===== src/rtl/nmr_bstrm_pkg.sv =====
// nmr_bstrm_pkg: sequencer state encoding and pulse-entry layout {pol, sel, len}
package nmr_bstrm_pkg;
  typedef enum logic [2:0] {
    S_IDLE, S_FETCH, S_LATCH, S_WAIT_RDY, S_RUN, S_GAP, S_ABORT, S_FINISH
  } bstrm_seq_state_t;
  localparam int ENTRY_LEN_LSB = 0;
  function automatic int entry_sel_lsb(input int dw);
    return dw;
  endfunction
  function automatic int entry_pol_bit(input int dw, input int sw);
    return dw + sw;
  endfunction
  function automatic int entry_width(input int dw, input int sw);
    return dw + sw + 1;
  endfunction
endpackage


===== src/rtl/nmr_bstrm_seq_ctrl.sv =====
// nmr_bstrm_seq_ctrl: walks a pulse table and runs the START/RDY/DONE handshake with the datapath
module nmr_bstrm_seq_ctrl
  import nmr_bstrm_pkg::*;
#(
  parameter int DATA_WIDTH = 32,
  parameter int SEL_WIDTH  = 4,
  parameter int ADDR_WIDTH = 8,
  parameter int LOOP_WIDTH = 16
) (
  input  logic                                         CLK,
  input  logic                                         RST,
  input  logic                                         seq_start,
  input  logic                                         seq_abort,
  input  logic [ADDR_WIDTH:0]                          seq_len,
  input  logic [LOOP_WIDTH-1:0]                        loop_cnt,
  output logic                                         busy,
  output logic                                         seq_done,
  output logic                                         aborted,
  output logic [ADDR_WIDTH-1:0]                        cur_idx,
  output logic [LOOP_WIDTH-1:0]                        loops_done,
  output logic                                         mem_rd,
  output logic [ADDR_WIDTH-1:0]                        mem_addr,
  input  logic [entry_width(DATA_WIDTH, SEL_WIDTH)-1:0] mem_rdata,
  output logic                                         dp_start,
  input  logic                                         dp_rdy,
  input  logic                                         dp_done,
  output logic [DATA_WIDTH-1:0]                        dp_data,
  output logic                                         dp_pls_pol,
  output logic [SEL_WIDTH-1:0]                         dp_mux_sel
);
  localparam int SEL_LSB = entry_sel_lsb(DATA_WIDTH);
  localparam int POL_BIT = entry_pol_bit(DATA_WIDTH, SEL_WIDTH);
  localparam logic [ADDR_WIDTH:0] LEN_MAX = {1'b1, {ADDR_WIDTH{1'b0}}};
  bstrm_seq_state_t r_state;
  logic r_busy, r_done, r_aborted, r_ab, r_mem_rd, r_dp_start, r_pol;
  logic [ADDR_WIDTH-1:0] r_cur, r_last;
  logic [LOOP_WIDTH-1:0] r_loops, r_loop_cnt;
  logic [DATA_WIDTH-1:0] r_data;
  logic [SEL_WIDTH-1:0] r_sel;
  logic [ADDR_WIDTH-1:0] w_last;
  logic [LOOP_WIDTH:0] w_loops_inc;
  logic w_more_loops, w_abort;
  always_comb begin
    w_last       = (seq_len > LEN_MAX) ? '1 : ADDR_WIDTH'(seq_len - 1'b1);
    w_loops_inc  = {1'b0, r_loops} + 1'b1;
    w_more_loops = (r_loop_cnt == '0) || (w_loops_inc < {1'b0, r_loop_cnt});
    w_abort      = seq_abort && r_busy && r_state != S_ABORT && r_state != S_FINISH;
  end
  always_ff @(posedge CLK) begin
    if (RST) begin
      r_state    <= S_IDLE;
      r_busy     <= 1'b0;
      r_done     <= 1'b0;
      r_aborted  <= 1'b0;
      r_ab       <= 1'b0;
      r_mem_rd   <= 1'b0;
      r_dp_start <= 1'b0;
      r_pol      <= 1'b0;
      r_cur      <= '0;
      r_last     <= '0;
      r_loops    <= '0;
      r_loop_cnt <= '0;
      r_data     <= '0;
      r_sel      <= '0;
    end else begin
      r_mem_rd <= 1'b0;
      r_done   <= 1'b0;
      case (r_state)
        S_IDLE: if (seq_start) begin
          r_busy     <= 1'b1;
          r_aborted  <= 1'b0;
          r_ab       <= 1'b0;
          r_cur      <= '0;
          r_loops    <= '0;
          r_loop_cnt <= loop_cnt;
          r_last     <= w_last;
          r_mem_rd   <= seq_len != '0;
          r_state    <= (seq_len == '0) ? S_FINISH : S_FETCH;
        end
        S_FETCH: r_state <= S_LATCH;
        S_LATCH: begin
          r_data  <= mem_rdata[ENTRY_LEN_LSB +: DATA_WIDTH];
          r_sel   <= mem_rdata[SEL_LSB +: SEL_WIDTH];
          r_pol   <= mem_rdata[POL_BIT];
          r_state <= S_WAIT_RDY;
        end
        S_WAIT_RDY: if (dp_rdy) begin
          r_dp_start <= 1'b1;
          r_state    <= S_RUN;
        end
        S_RUN: if (dp_done) begin
          r_dp_start <= 1'b0;
          r_state    <= S_GAP;
        end
        S_GAP: if (r_cur != r_last) begin
          r_cur    <= r_cur + 1'b1;
          r_mem_rd <= 1'b1;
          r_state  <= S_FETCH;
        end else begin
          // finite runs stop before saturation matters; infinite runs wrap
          r_cur    <= '0;
          r_loops  <= (r_loop_cnt != '0 && &r_loops) ? r_loops : w_loops_inc[LOOP_WIDTH-1:0];
          r_mem_rd <= w_more_loops;
          r_state  <= w_more_loops ? S_FETCH : S_FINISH;
        end
        S_ABORT: if (dp_rdy) begin
          r_ab    <= 1'b1;
          r_state <= S_FINISH;
        end
        S_FINISH: begin
          r_done    <= 1'b1;
          r_busy    <= 1'b0;
          r_aborted <= r_ab;
          r_state   <= S_IDLE;
        end
        default: r_state <= S_IDLE;
      endcase
      // abort overrides any transition above, including a coincident dp_done
      if (w_abort) begin
        r_state    <= S_ABORT;
        r_dp_start <= 1'b0;
        r_mem_rd   <= 1'b0;
      end
    end
  end
  assign busy       = r_busy;
  assign seq_done   = r_done;
  assign aborted    = r_aborted;
  assign cur_idx    = r_cur;
  assign loops_done = r_loops;
  assign mem_rd     = r_mem_rd;
  assign mem_addr   = r_cur;
  assign dp_start   = r_dp_start;
  assign dp_data    = r_data;
  assign dp_pls_pol = r_pol;
  assign dp_mux_sel = r_sel;
endmodule


===== config.mk =====
export PLATFORM = asap7
export DESIGN_NAME = nmr_bstrm_seq_ctrl
export DESIGN_NICKNAME = d
export VERILOG_FILES = /design/src/rtl/nmr_bstrm_pkg.sv /design/src/rtl/nmr_bstrm_seq_ctrl.sv
export SDC_FILE = /design/constraint.sdc
export NUM_CORES = 1
export LEC_CHECK = 0
export ABC_AREA = 1
export BUFFER_PORTS_ARGS = -buffer_cell BUFx2_ASAP7_75t_R
export CORE_MARGIN = 1
export CORE_UTILIZATION = 50
export CORNER = BC
export DETAILED_ROUTE_END_ITERATION = 7
export GPL_ROUTABILITY_DRIVEN = 0
export PLACE_DENSITY = 0.81
export SYNTH_ARGS = -nofsm -noshare
export SYNTH_HDL_FRONTEND = slang
export SYNTH_SLANG_ARGS = --single-unit

===== constraint.sdc =====
# times in ps, capacitances in fF
create_clock -name CLK -period 255 [get_ports CLK]
set_clock_uncertainty 15 [all_clocks]
set_input_delay 38.25 -clock CLK [delete_from_list [all_inputs] [get_ports CLK]]
set_output_delay 38.25 -clock CLK [all_outputs]
set_load 3 [all_outputs]

==> summary.md, run 1 <==
| Metric | Value |
|---|---|
| Status | `finished with violations` |
| Violated checks | `negative setup slack` |
| NumNets Final | `971` |
| Time the final worst path needs with I/O delays and setup | `260 ps` |
| Startpoint class of the critical path | `flop` |
| I/O pin total | `142` |
| Period utilization | `102%` |
| Worst EP required | `282 ps` |
| Area of the multi-input gates | `42.6 um2` |
| DR vias/cell | `6.54` |
| Final Hold Vio Count | `0` |
| H-tree levels | `3` |
| DRC marker count from the first detailed-route iteration | `167` |
| Number of cells on the worst reg-to-reg path | `13` |
| Starting density of the core | `50.6%` |
| Die Wd | `14.5 um` |
| M3 WL | `940 um` |
| Clock share of power | `11.6%` |
| Storage cell area | `27.4 um2` |
| Number of warnings printed during yosys synthesis | `1` |
| Area of the core region | `155 um2` |
| Netlist cell types | `31` |
| Clock buffers created by TritonCTS | `9` |
| Port buffer count | `141` |
| Transition time at the pin with the least slew margin | `135 ps` |
| Via count | `6,543` |
| Post-detailed-route wirelength per cell | `1.86 um` |
| TritonCTS clock tree | `done` |
| DP HPWL | `1290 um` |
| Switch share | `41.8%` |
| Unrepaired setup endpoints after global routing | `yes` |
| Most common cell after layout, fill and taps aside | `BUFx2_ASAP7_75t_R` |
| Per-instance average area after synthesis | `0.122 um2` |
| FMAX | `3.85 GHz` |
| Dpl cells | `877` |
| Worst setup timing slack at the placement stage | `-3.30 ps` |
| # diodes | `0` |
| Fraction of final layout cells with drive strength greater than 1 | `50.0%` |
| Crit-path max FO | `6` |
| Cell type with the highest aggregate area in the netlist | `DFFHQNx1_ASAP7_75t_R` |
| Ranking of synthesized cells by area | `DFFHQNx1_ASAP7_75t_R (35%), NAND2x1_ASAP7_75t_R (7.7%), OA211x2_ASAP7_75t_R (6.7%), INVx1_ASAP7_75t_R (6.5%), OA21x2_ASAP7_75t_R (6.4%)` |
| Buffer type at the clock tree root | `BUFx4_ASAP7_75t_R` |
| Leading register cell type out of synthesis | `DFFHQNx1_ASAP7_75t_R` |
| Static power due to leakage | `65.5 nW` |
| Mapped Nets | `712` |
| Data arrival at the endpoint of the critical path | `286 ps` |
| Post-route core utilization | `66.3%` |
| Post-route cell area | `103 um2` |
| Register share of total power | `32.9%` |
| Routed Antenna Nets | `0` |
| Least setup slack across all paths after layout | `-4.78 ps` |
| Gate Count Post-Synth | `644` |
| Area growth, synth to finish | `31.1%` |
| Remaining max-slew budget at the tightest pin | `57.7%` |
| Cell Area, Synth | `78.4 um2` |
| Count of maximum capacitance violations | `0` |
| Yosys reg bits | `94` |
| Total chip power | `3.15 mW` |
| Die Ht | `14.5 um` |
| Routed wire length on M4 | `204 um` |
| Insertion delay to the later sink of the worst-skew pair | `52 ps` |
| Via count of the first global-routing pass | `6,097` |
| Class of the most critical setup path | `flop to flop` |
| Reg clk slew, reported paths | `25 ps` |
| Total Die Area | `211 um2` |
| Int Power | `1.83 mW` |
| Number of optimization iterations in the first detailed-route pass | `4` |
| DRC | `0` |
| Max-slew violation count | `0` |
| Total placed instance area | `92.3 um2` |
| Largest buffer count on any clock path | `2` |
| Async set-or-reset flop fraction in the synthesized netlist | `0%` |
| Number of cell rows | `46` |
| First-pass GRT wire length | `2810 um` |
| Global routing usage summed across all routing layers | `10.2%` |
| Number of inserted filler cells in the final layout | `680` |
| Endpoint type of the worst setup path | `flop` |
| Combinational fraction of design power | `55.5%` |
| Final global-route overflow total | `0` |
| Sw power | `1.32 mW` |
| Power per cell area | `30,700 nW/um2` |
| Total of endpoints with negative setup slack in the final report | `4` |
| Maximum number of pins on one net before global-route repair | `73` |
| M2 layer wirelength in the final routing | `657 um` |
| Routed Wire Length | `1860 um` |
| Number of instances on the worst hold path | `3` |
| Hold WC Path Type | `input pin to flop` |
| VDD IR-drop max | `8480 uV` |
| Fraction of post-synthesis cell area in the top cell type by area | `35.0%` |
| Sequential cell area fraction in the yosys report | `35.0%` |
| Non-Filler Instances | `1,000` |
| Leading cell types in the layout, fill and taps excluded | `BUFx2_ASAP7_75t_R (233), INVx1_ASAP7_75t_R (117), DFFHQNx1_ASAP7_75t_R (92)` |
| Clock Sinks | `94` |
logic make-up (layout without fill, tap and decap cells):
family | after synthesis | count (layout) | share of synthesized area [%]
AO/OA/AOI/OAI | 180 | 180 | 26.8
adder cells (fa/ha/maj) | 1 | 1 | 0.167
flip-flops | 94 | 94 | 35.0
XOR/XNOR | 17 | 17 | 3.50
buffers and inverters | 163 | 427 | 10.9
AND/OR/NAND/NOR | 189 | 189 | 23.7
flip-flops by register name, summed over array words and instances (netlist names), 3 cells and up:
| signal | cells |
|---|---|
| r_state | 3 |
| cur_idx | 8 |
| r_loop_cnt | 16 |
| dp_data | 32 |
| loops_done | 16 |
| dp_mux_sel | 4 |
| r_last | 8 |
per-layer routing:
layer	up-vias	global-route usage, %	part of all wire, %
M1	2613	-	-
M2	3423	22.4	35
M3	443	20.9	50
M4	64	2.89	11
M5	0	3.19	3.2
M6	0	0	0
M7	-	0	0
metrics by stage:
step	hold slack, ps	TNS [ps]
finish	3.03	-13.0
global route	-0.103	-45.5
CTS	0.168	-7.07
detailed placement	27.3	-5.56
global placement	26.9	0
floorplan	22.8	-26.0
cells in the mapped netlist, types with 8 or more instances:
cell type and number:
AND2x2_ASAP7_75t_R 15, AND3x1_ASAP7_75t_R 28, AO21x1_ASAP7_75t_R 18, AOI211x1_ASAP7_75t_R 13, AOI21x1_ASAP7_75t_R 20, BUFx2_ASAP7_75t_R 36
DFFHQNx1_ASAP7_75t_R 94, INVx1_ASAP7_75t_R 117, NAND2x1_ASAP7_75t_R 69, NAND3x1_ASAP7_75t_R 9, NOR2x1_ASAP7_75t_R 40, NOR2x2_ASAP7_75t_R 8
OA211x2_ASAP7_75t_R 45, OA21x2_ASAP7_75t_R 49, OAI21x1_ASAP7_75t_R 23, XOR2x2_ASAP7_75t_R 16
area by class of cell:
cell class                 count  share of cell area [%]
sequential                    94                    26.7
multi-input combinational    387                    41.5
tap                           92                    2.61
timing repair inverter         1                  0.0568
clock buffer                  10                    1.12
clock inverter                 6                   0.909
inverter                     122                    5.32
timing repair buffer         288                    21.7
what timing repair did:
action                                 CTS  global route
endpoints found under the hold margin   56            20
setup buffers                            4            10
setup endpoints to repair                7            12
hold buffers                            71            20
pin swaps                                9             8
gates cloned                             0             2
resized for setup                        2             6
worst max-delay path, stage by stage, from the launching register on:
cell and delay, ps:
DFFHQNx1_ASAP7_75t_R 48, NOR2x2_ASAP7_75t_R 17, NAND2x2_ASAP7_75t_R 19, NOR2x2_ASAP7_75t_R 20, BUFx3_ASAP7_75t_R 18, INVx1_ASAP7_75t_R 7
NAND2x1_ASAP7_75t_R 11, XOR2x2_ASAP7_75t_R 27, NAND2x1_ASAP7_75t_R 8, OAI21x1_ASAP7_75t_R 13, NAND3x1_ASAP7_75t_R 11, AOI21x1_ASAP7_75t_R 15
OAI21x1_ASAP7_75t_R 10, AOI21x1_ASAP7_75t_R 9
power by group through the flow:
| stage | logic, mW | clock network, mW | registers [mW] |
|---|---|---|---|
| after global placement | 1.63 | 0 | 1.05 |
| after CTS | 1.69 | 0.367 | 1.03 |
| final | 1.75 | 0.365 | 1.04 |
| after floorplan | 1.31 | 0 | 1.05 |
| after detailed placement | 1.65 | 0 | 1.06 |
| after global routing | 1.82 | 0.381 | 1.04 |
worst paths after layout:
kind | startpoint | endpoint | slack [ps]
max | loops_done[2]$_SDFFE_PP0P_ | r_state[2]$_SDFFE_PP0P_ | -5
min | mem_rdata[9] | dp_data[9]$_SDFFE_PP0P_ | 3
max reg2reg | loops_done[2]$_SDFFE_PP0P_ | r_state[2]$_SDFFE_PP0P_ | -5
min reg2reg | r_last[1]$_SDFFE_PP0P_ | r_last[1]$_SDFFE_PP0P_ | 28
No activity file was read; power rests on OpenSTA's default activity.
==> run 2: changes to the inputs <==
Settings changed: ABC_AREA 1 to default, CORE_UTILIZATION 50 to 49, PLACE_DENSITY 0.81 to 0.8.
==> run 2 against run 1 <==
  * The flow still finishes with violations (negative setup slack)
  * Worst setup slack got worse by 33 ps
  * Combinational power fell by 33%
  * Power fell by 21%
  * Sequential share of layout area is 1.4 points higher
  * Count of clock-buffer cells in the layout is 2 higher
  * Flip-flop and latch count is the same
  * Non-clock buffer count shrank 22
==> summary.md, run 2 <==
| Metric | Value |
|---|---|
| Critical hold path startpoint | `loop_cnt[3]` |
| Number of cells on the worst reg-to-reg path | `9 (-4)` |
| Status | `finished with violations` |
| Global routing usage summed across all routing layers | `10.8% (+0.66 points)` |
| Fraction of final layout cells with drive strength greater than 1 | `51.5% (+1.5 points)` |
| Total buffers and inverters traversed by the critical path | `0 (-2)` |
| NumNets Final | `904 (-6.9%)` |
| Mapped Nets | `671 (-5.8%)` |
| Endpoint type of the worst setup path | `flop` |
| Largest stage delay on the critical path | `43 ps (-6 ps)` |
| Most common cell after layout, fill and taps aside | `BUFx2_ASAP7_75t_R` |
| Largest buffer count on any clock path | `2 (unchanged)` |
| Data arrival at the endpoint of the critical path | `321 ps (+35 ps)` |
| Dpl cells | `857 (-2.3%)` |
| Slowest cell on the critical path | `OR5x1_ASAP7_75t_R` |
| Starting density of the core | `49.7% (-0.89 points)` |
| I/O pin total | `142 (unchanged)` |
| Cell Area, Synth | `74.0 um2 (-5.6%)` |
| Unrepaired setup endpoints after global routing | `yes` |
| Setup slack on the worst flop-to-flop path | `-38 ps (-33 ps)` |
| Series of cell instances along the critical path | `OR5x1 -> OR3x1 -> OR4x1 -> AND3x1 -> AO221x1 -> AOI21x1 -> OA211x2 -> AO21x1 -> AND3x2` |
| Async set-or-reset flop fraction in the synthesized netlist | `0% (unchanged)` |
| # diodes | `0 (unchanged)` |
| Total placed instance area | `89.9 um2 (-2.6%)` |
| Clock Sinks | `94 (unchanged)` |
| TritonCTS clock tree | `done` |
| Hold WC Path Type | `input pin to flop` |
| Leading register cell type out of synthesis | `DFFHQNx1_ASAP7_75t_R` |
| Via count of the first global-routing pass | `6,329 (+3.8%)` |
| Port buffer count | `141 (unchanged)` |
| Cell family contributing the most delay on the critical path | `simple AND/OR/NAND/NOR gates` |
| Flip-flop count of the largest register, all copies and words added | `32 (unchanged)` |
| Time the final worst path needs with I/O delays and setup | `293 ps (+33.2 ps)` |
| Number of inserted filler cells in the final layout | `710 (+4.4%)` |
| DP HPWL | `1330 um (+3.2%)` |
| Post-detailed-route wirelength per cell | `1.96 um (+5.0%)` |
| Endpoint of the worst register-to-register path | `r_state[1]$_SDFFE_PP0P_` |
| Static power due to leakage | `68.0 nW (+3.9%)` |
| Area growth, synth to finish | `31.6%` |
| Class of the most critical setup path | `flop to flop` |
| Die Ht | `14.3 um (-1.6%)` |
| Post-route cell area | `97.4 um2 (-5.1%)` |
| Period utilization | `115% (+13 points)` |
| DR vias/cell | `7.00 (+7.0%)` |
| Transition time at the pin with the least slew margin | `74.8 ps (-60.5 ps)` |
| Leading cell types in the layout, fill and taps excluded | `BUFx2_ASAP7_75t_R (195), DFFHQNx1_ASAP7_75t_R (94), INVx1_ASAP7_75t_R (87)` |
| Count of maximum capacitance violations | `0 (unchanged)` |
| Routed Wire Length | `1820 um (-2.2%)` |
| Ranking of synthesized cells by area | `DFFHQNx1_ASAP7_75t_R (37%), OA211x2_ASAP7_75t_R (9.6%), AO21x1_ASAP7_75t_R (9.6%), INVx1_ASAP7_75t_R (5.2%), BUFx2_ASAP7_75t_R (4.1%)` |
| Yosys reg bits | `94 (unchanged)` |
| Final global-route overflow total | `0 (unchanged)` |
| Most instantiated library cell after synthesis | `DFFHQNx1_ASAP7_75t_R` |
| DRC | `0 (unchanged)` |
| Maximum number of pins on one net before global-route repair | `41 (-44%)` |
| Power per cell area | `25,500 nW/um2 (-17%)` |
| Max-slew violation count | `0 (unchanged)` |
| Number of instances on the worst hold path | `3 (unchanged)` |
| Number of cell rows | `45 (-2.2%)` |
| Total chip power | `2.49 mW (-21%)` |
| Via count | `6,517 (-0.40%)` |
| Crit-path max FO | `5 (-1)` |
| Area of the core region | `149 um2 (-3.9%)` |
| VDD IR-drop max | `6910 uV (-18%)` |
| Total Die Area | `204 um2 (-3.1%)` |
| Buffer type at the clock tree root | `BUFx4_ASAP7_75t_R` |
| Remaining max-slew budget at the tightest pin | `76.6% (+19 points)` |
| Per-instance average area after synthesis | `0.123 um2 (+0.86%)` |
| H-tree levels | `3 (unchanged)` |
| Startpoint class of the critical path | `flop` |
| Reg clk slew, reported paths | `24 ps (-2 ps)` |
| Fraction of post-synthesis cell area in the top cell type by area | `37.0% (+2.1 points)` |
| Worst EP required | `283 ps (+2 ps)` |
| Hold path endpoint | `r_loop_cnt[3]$_SDFFE_PP0P_` |
| Non-Filler Instances | `931 (-6.9%)` |
| Gate Count Post-Synth | `603 (-6.4%)` |
| Least setup slack across all paths after layout | `-38.0 ps (-33.2 ps)` |
| Die Wd | `14.3 um (-1.6%)` |
| Sequential cell area fraction in the yosys report | `37.0% (+2.1 points)` |
| Reg-to-reg startpoint | `loops_done[4]$_SDFFE_PP0P_` |
| Number of warnings printed during yosys synthesis | `1 (unchanged)` |
| Storage cell area | `27.4 um2 (-0.11%)` |
| Total of endpoints with negative setup slack in the final report | `19 (+15)` |
| Number of optimization iterations in the first detailed-route pass | `4 (unchanged)` |
| Netlist cell types | `35 (+13%)` |
| First-pass GRT wire length | `2940 um (+4.5%)` |
| Most frequent cells after synthesis | `DFFHQNx1_ASAP7_75t_R (94), INVx1_ASAP7_75t_R (88), AO21x1_ASAP7_75t_R (81)` |
| Violated checks | `negative setup slack` |
| Area of the multi-input gates | `39.8 um2 (-6.6%)` |
| Insertion delay to the later sink of the worst-skew pair | `51 ps (about the same)` |
| Final Hold Vio Count | `0 (unchanged)` |
| Routed Antenna Nets | `0 (unchanged)` |
| Cell type with the highest aggregate area in the netlist | `DFFHQNx1_ASAP7_75t_R` |
| DRC marker count from the first detailed-route iteration | `197 (+18%)` |
| FMAX | `3.41 GHz (-11%)` |
| Clock buffers created by TritonCTS | `9 (unchanged)` |
run 2: cell types whose count changed after synthesis, sizes merged, moves of 12 or more:
cell    previous run  this run
AO21              18        81
AOI211            13         1
INV              122        88
NAND2             74        23
NOR2              48        18
OA21              49        18
OA211             45        61
OAI21             23        10
OR2                0        18
OR3                0        25
XNOR2              0        18
XOR2              17         5
run 2: layout make-up:
type                       instances  area share (%)
timing repair buffer             266            21.3
inverter                          88            3.97
tap                               90            2.69
sequential                        94            28.1
clock inverter                     4           0.898
clock buffer                      12            2.08
multi-input combinational        377            40.9
run 2: worst max-delay path by stage:
stage / startpoint / end / cells past startpoint
floorplan: loops_done[1]$_SDFFE_PP0P_ / r_state[2]$_SDFFE_PP0P_ / 10
global placement: loops_done[4]$_SDFFE_PP0P_ / mem_rd$_SDFF_PP0_ / 9
detailed placement: loops_done[4]$_SDFFE_PP0P_ / r_state[2]$_SDFFE_PP0P_ / 9
CTS: loops_done[4]$_SDFFE_PP0P_ / r_state[1]$_SDFFE_PP0P_ / 9
global route: loops_done[3]$_SDFFE_PP0P_ / mem_rd$_SDFF_PP0_ / 9
finish: loops_done[4]$_SDFFE_PP0P_ / r_state[1]$_SDFFE_PP0P_ / 9
run 2: cell families after synthesis:
kind of cell	count (synthesis)	share of synthesized area (%)
buffers and inverters	134	9.89
AND/OR/NAND/NOR	148	18.5
AO/OA/AOI/OAI	199	28.7
adder cells (fa/ha/maj)	5	0.887
flip-flops	94	37.0
XOR/XNOR	23	5.02
run 2: worst reg2reg max path, stage delays in order (launching register included):
cell and delay, ps:
DFFHQNx1_ASAP7_75t_R 41, OR5x1_ASAP7_75t_R 43, OR3x1_ASAP7_75t_R 31, OR4x1_ASAP7_75t_R 38, AND3x1_ASAP7_75t_R 18, AO221x1_ASAP7_75t_R 29
AOI21x1_ASAP7_75t_R 13, OA211x2_ASAP7_75t_R 25, AO21x1_ASAP7_75t_R 15, AND3x2_ASAP7_75t_R 20
run 2: metrics by stage:
step	util, %	setup TNS (ps)	hold WS, ps	setup WS [ps]
6_report	65.4	-489	2.36	-38.0
5_1_grt	65.4	-587	0.250	-42.1
4_1_cts	65.2	-411	0.788	-33.5
3_5_place_dp	60.3	-538	28.0	-36.4
3_3_place_gp	60.3	-447	27.8	-31.0
2_1_floorplan	-	-711	26.4	-46.8
run 2: what timing repair did:
action | CTS | global route
hold buffers | 50 | 4
endpoints found under the setup margin | 19 | 19
pin swaps | 13 | 4
gates cloned | 2 | 0
setup buffers | 2 | 0
gates resized for setup | 8 | 0
hold endpoints to repair | 53 | 4
run 2: power by group:
group          switching (mW)  internal, mW
Combinational           0.579         0.596
Clock                   0.222         0.231
Sequential             0.0692         0.789
Total                   0.870          1.62
run 2: metal layers:
| metal | vias to the layer above | part of all wire, % | global-route usage [%] | routed length [um] |
|---|---|---|---|---|
| M3 | 481 | 51 | 23.0 | 923 |
| M7 | - | 0 | 0 | 0 |
| M4 | 99 | 12 | 3.79 | 217 |
| M2 | 3405 | 33 | 21.9 | 602 |
| M5 | 0 | 4.3 | 3.79 | 78 |
| M6 | 0 | 0 | 0 | 0 |
| M1 | 2532 | - | - | - |
==> run 3: changes to the inputs <==
Settings changed: BUFFER_PORTS_ARGS -buffer_cell BUFx2_ASAP7_75t_R to -buffer_cell BUFx3_ASAP7_75t_R.
==> run 3 against run 2 <==
  * The flow still finishes with violations (negative setup slack)
  * Non-clock buffer count grew 26
  * Wire length rose by 2.5%
  * Utilization increased by 2.2 points
==> summary.md, run 3 (synthesized netlist as in run 2, its figures left out) <==
| Metric | Value |
|---|---|
| Max-slew violation count | `0 (unchanged)` |
| Fraction of final layout cells with drive strength greater than 1 | `53.1% (+1.6 points)` |
| Setup slack on the worst flop-to-flop path | `-33 ps (+5 ps)` |
| Area of the core region | `149 um2 (unchanged)` |
| Post-route core utilization | `67.6% (+2.2 points)` |
| Final global-route overflow total | `0 (unchanged)` |
| Class of the most critical setup path | `flop to flop` |
| M3 WL | `964 um (+4.4%)` |
| Endpoint type of the worst setup path | `flop` |
| Crit-path max FO | `5 (unchanged)` |
| Die Wd | `14.3 um (unchanged)` |
| Maximum number of pins on one net before global-route repair | `70 (+71%)` |
| Die Ht | `14.3 um (unchanged)` |
| VDD IR-drop max | `7550 uV (+9.3%)` |
| FMAX | `3.47 GHz (+1.6%)` |
| Dpl cells | `855 (-0.23%)` |
| Routed wire length on M4 | `206 um (-5.1%)` |
| # diodes | `0 (unchanged)` |
| Static power due to leakage | `72.2 nW (+6.1%)` |
| Buffer type at the clock tree root | `BUFx4_ASAP7_75t_R` |
| Post-detailed-route wirelength per cell | `1.95 um (-0.16%)` |
| TritonCTS clock tree | `done` |
| Number of optimization iterations in the first detailed-route pass | `4 (unchanged)` |
| Least setup slack across all paths after layout | `-33.3 ps (+4.67 ps)` |
| Most common cell after layout, fill and taps aside | `BUFx3_ASAP7_75t_R` |
| Flip-flop count of the largest register, all copies and words added | `32 (unchanged)` |
| Non-Filler Instances | `956 (+2.7%)` |
| Port buffer count | `141 (unchanged)` |
| DRC marker count from the first detailed-route iteration | `163 (-17%)` |
| Final Hold Vio Count | `0 (unchanged)` |
| Status | `finished with violations` |
| Period utilization | `113% (-1.8 points)` |
| First element of the critical path | `loops_done[4]$_SDFFE_PP0P_` |
| Starting density of the core | `49.7% (unchanged)` |
| Transition time at the pin with the least slew margin | `99.7 ps (+24.9 ps)` |
| DRC | `0 (unchanged)` |
| DR vias/cell | `6.88 (-1.7%)` |
| Data arrival at the endpoint of the critical path | `316 ps (-5 ps)` |
| Count of maximum capacitance violations | `0 (unchanged)` |
| Unrepaired setup endpoints after global routing | `yes` |
| H-tree levels | `3 (unchanged)` |
| Reg clk slew, reported paths | `23 ps (about the same)` |
| Global routing usage summed across all routing layers | `10.8% (-0.061 points)` |
| Remaining max-slew budget at the tightest pin | `68.9% (-7.8 points)` |
| NumNets Final | `930 (+2.9%)` |
| First-pass GRT wire length | `2890 um (-1.8%)` |
| Clock Sinks | `94 (unchanged)` |
| Leading cell types in the layout, fill and taps excluded | `BUFx3_ASAP7_75t_R (203), DFFHQNx1_ASAP7_75t_R (93), INVx1_ASAP7_75t_R (87)` |
| DP HPWL | `1320 um (-0.67%)` |
| Reg-to-reg startpoint | `loops_done[4]$_SDFFE_PP0P_` |
| Startpoint class of the critical path | `flop` |
| Total Die Area | `204 um2 (unchanged)` |
| Total of endpoints with negative setup slack in the final report | `19 (unchanged)` |
| Insertion delay to the later sink of the worst-skew pair | `50 ps (about the same)` |
| Area growth, synth to finish | `36.0%` |
| Clock buffers created by TritonCTS | `9 (unchanged)` |
| Via count | `6,580 (+0.97%)` |
| Worst EP required | `283 ps (about the same)` |
| Number of cell rows | `45 (unchanged)` |
| I/O pin total | `142 (unchanged)` |
| Via count of the first global-routing pass | `6,180 (-2.4%)` |
| Routed Wire Length | `1870 um (+2.5%)` |
| Largest buffer count on any clock path | `2 (unchanged)` |
| M2 layer wirelength in the final routing | `626 um (+4.0%)` |
| Critical hold path startpoint | `dp_rdy` |
| Power per cell area | `24,400 nW/um2 (-4.5%)` |
| Violated checks | `negative setup slack` |
| Routed Antenna Nets | `0 (unchanged)` |
| Time the final worst path needs with I/O delays and setup | `288 ps (-4.67 ps)` |
| Hold WC Path Type | `input pin to flop` |
## run 3: cell count changes in the layout (fill, tap and decap cells not counted)
cell,previous run,this run
INVx5_ASAP7_75t_R,2,1
DFFHQNx1_ASAP7_75t_R,94,93
CKINVDCx6p67_ASAP7_75t_R,1,0
NAND2x2_ASAP7_75t_R,0,1
INVx6_ASAP7_75t_R,0,1
BUFx3_ASAP7_75t_R,65,203
BUFx2_ASAP7_75t_R,195,83
INVx3_ASAP7_75t_R,0,2
OR2x2_ASAP7_75t_R,17,16
NAND2x1_ASAP7_75t_R,23,22
DFFHQNx2_ASAP7_75t_R,0,1
BUFx24_ASAP7_75t_R,2,1
OR2x6_ASAP7_75t_R,2,3
BUFx12_ASAP7_75t_R,1,0
## run 3: power breakdown
group	switching, mW	internal (mW)
sequential	0.0707	0.790
clock	0.211	0.152
combinational	0.588	0.640
total	0.870	1.58
## run 3: path summary, 6_finish.rpt
path                                   to  cells past startpoint
setup / recovery  r_state[1]$_SDFFE_PP0P_                      9
hold / removal          r_ab$_SDFFE_PP0P_                      4
setup reg to reg  r_state[1]$_SDFFE_PP0P_                      9
hold reg to reg    r_last[0]$_SDFFE_PP0P_                      1
## run 3: repair_timing
action                                  in CTS  in global routing
hold buffers                                52                 31
endpoints found under the hold margin       52                 31
setup buffers                                1                  0
gates resized for setup                      9                  1
endpoints found under the setup margin      29                 25
gates cloned                                 2                  0
pin swaps                                    9                  2
## run 3: per-layer routing
layer  vias up  GRT usage (%)  share of wire [%]
M4          94           4.28                 11
M1        2584              -                  -
M2        3445           21.6                 34
M3         457           22.7                 52
M5           0           3.69                3.7
M6           0              0                  0
M7           -              0                  0
## run 3: worst max-delay path, stage by stage, from the launching register on
cell and delay (ps):
DFFHQNx1_ASAP7_75t_R 40, OR5x1_ASAP7_75t_R 43, OR3x1_ASAP7_75t_R 30, OR4x1_ASAP7_75t_R 36, AND3x1_ASAP7_75t_R 17, AO221x1_ASAP7_75t_R 28
AOI21x1_ASAP7_75t_R 12, OA211x2_ASAP7_75t_R 25, AO21x1_ASAP7_75t_R 14, AND3x2_ASAP7_75t_R 20
## run 3: final cells by class
| type | count | area (um2) |
|---|---|---|
| Tap cell | 90 | 2.62 |
| Clock inverter | 5 | 0.685 |
| Multi-Input combinational cell | 377 | 40.0 |
| Fill cell | 713 | 48.3 |
| Sequential cell | 94 | 27.4 |
| Clock buffer | 10 | 1.36 |
| Inverter | 88 | 3.86 |
| Timing Repair Buffer | 292 | 24.7 |
## run 3: through the flow
step / area, um2 / setup TNS (ps) / hold WS, ps / setup slack [ps] / total power, mW
6_report: 101 / -430 / 2.60 / -33.3 / 2.45
5_1_grt: 101 / -532 / 0.00250 / -39.4 / 2.52
4_1_cts: 98.4 / -377 / 0.242 / -30.8 / 2.43
3_5_place_dp: 91.8 / -530 / 27.7 / -36.0 / 2.05
3_3_place_gp: 91.8 / -506 / 27.7 / -32.1 / 2.03
2_1_floorplan: 74.2 / -711 / 26.4 / -46.8 / 1.78
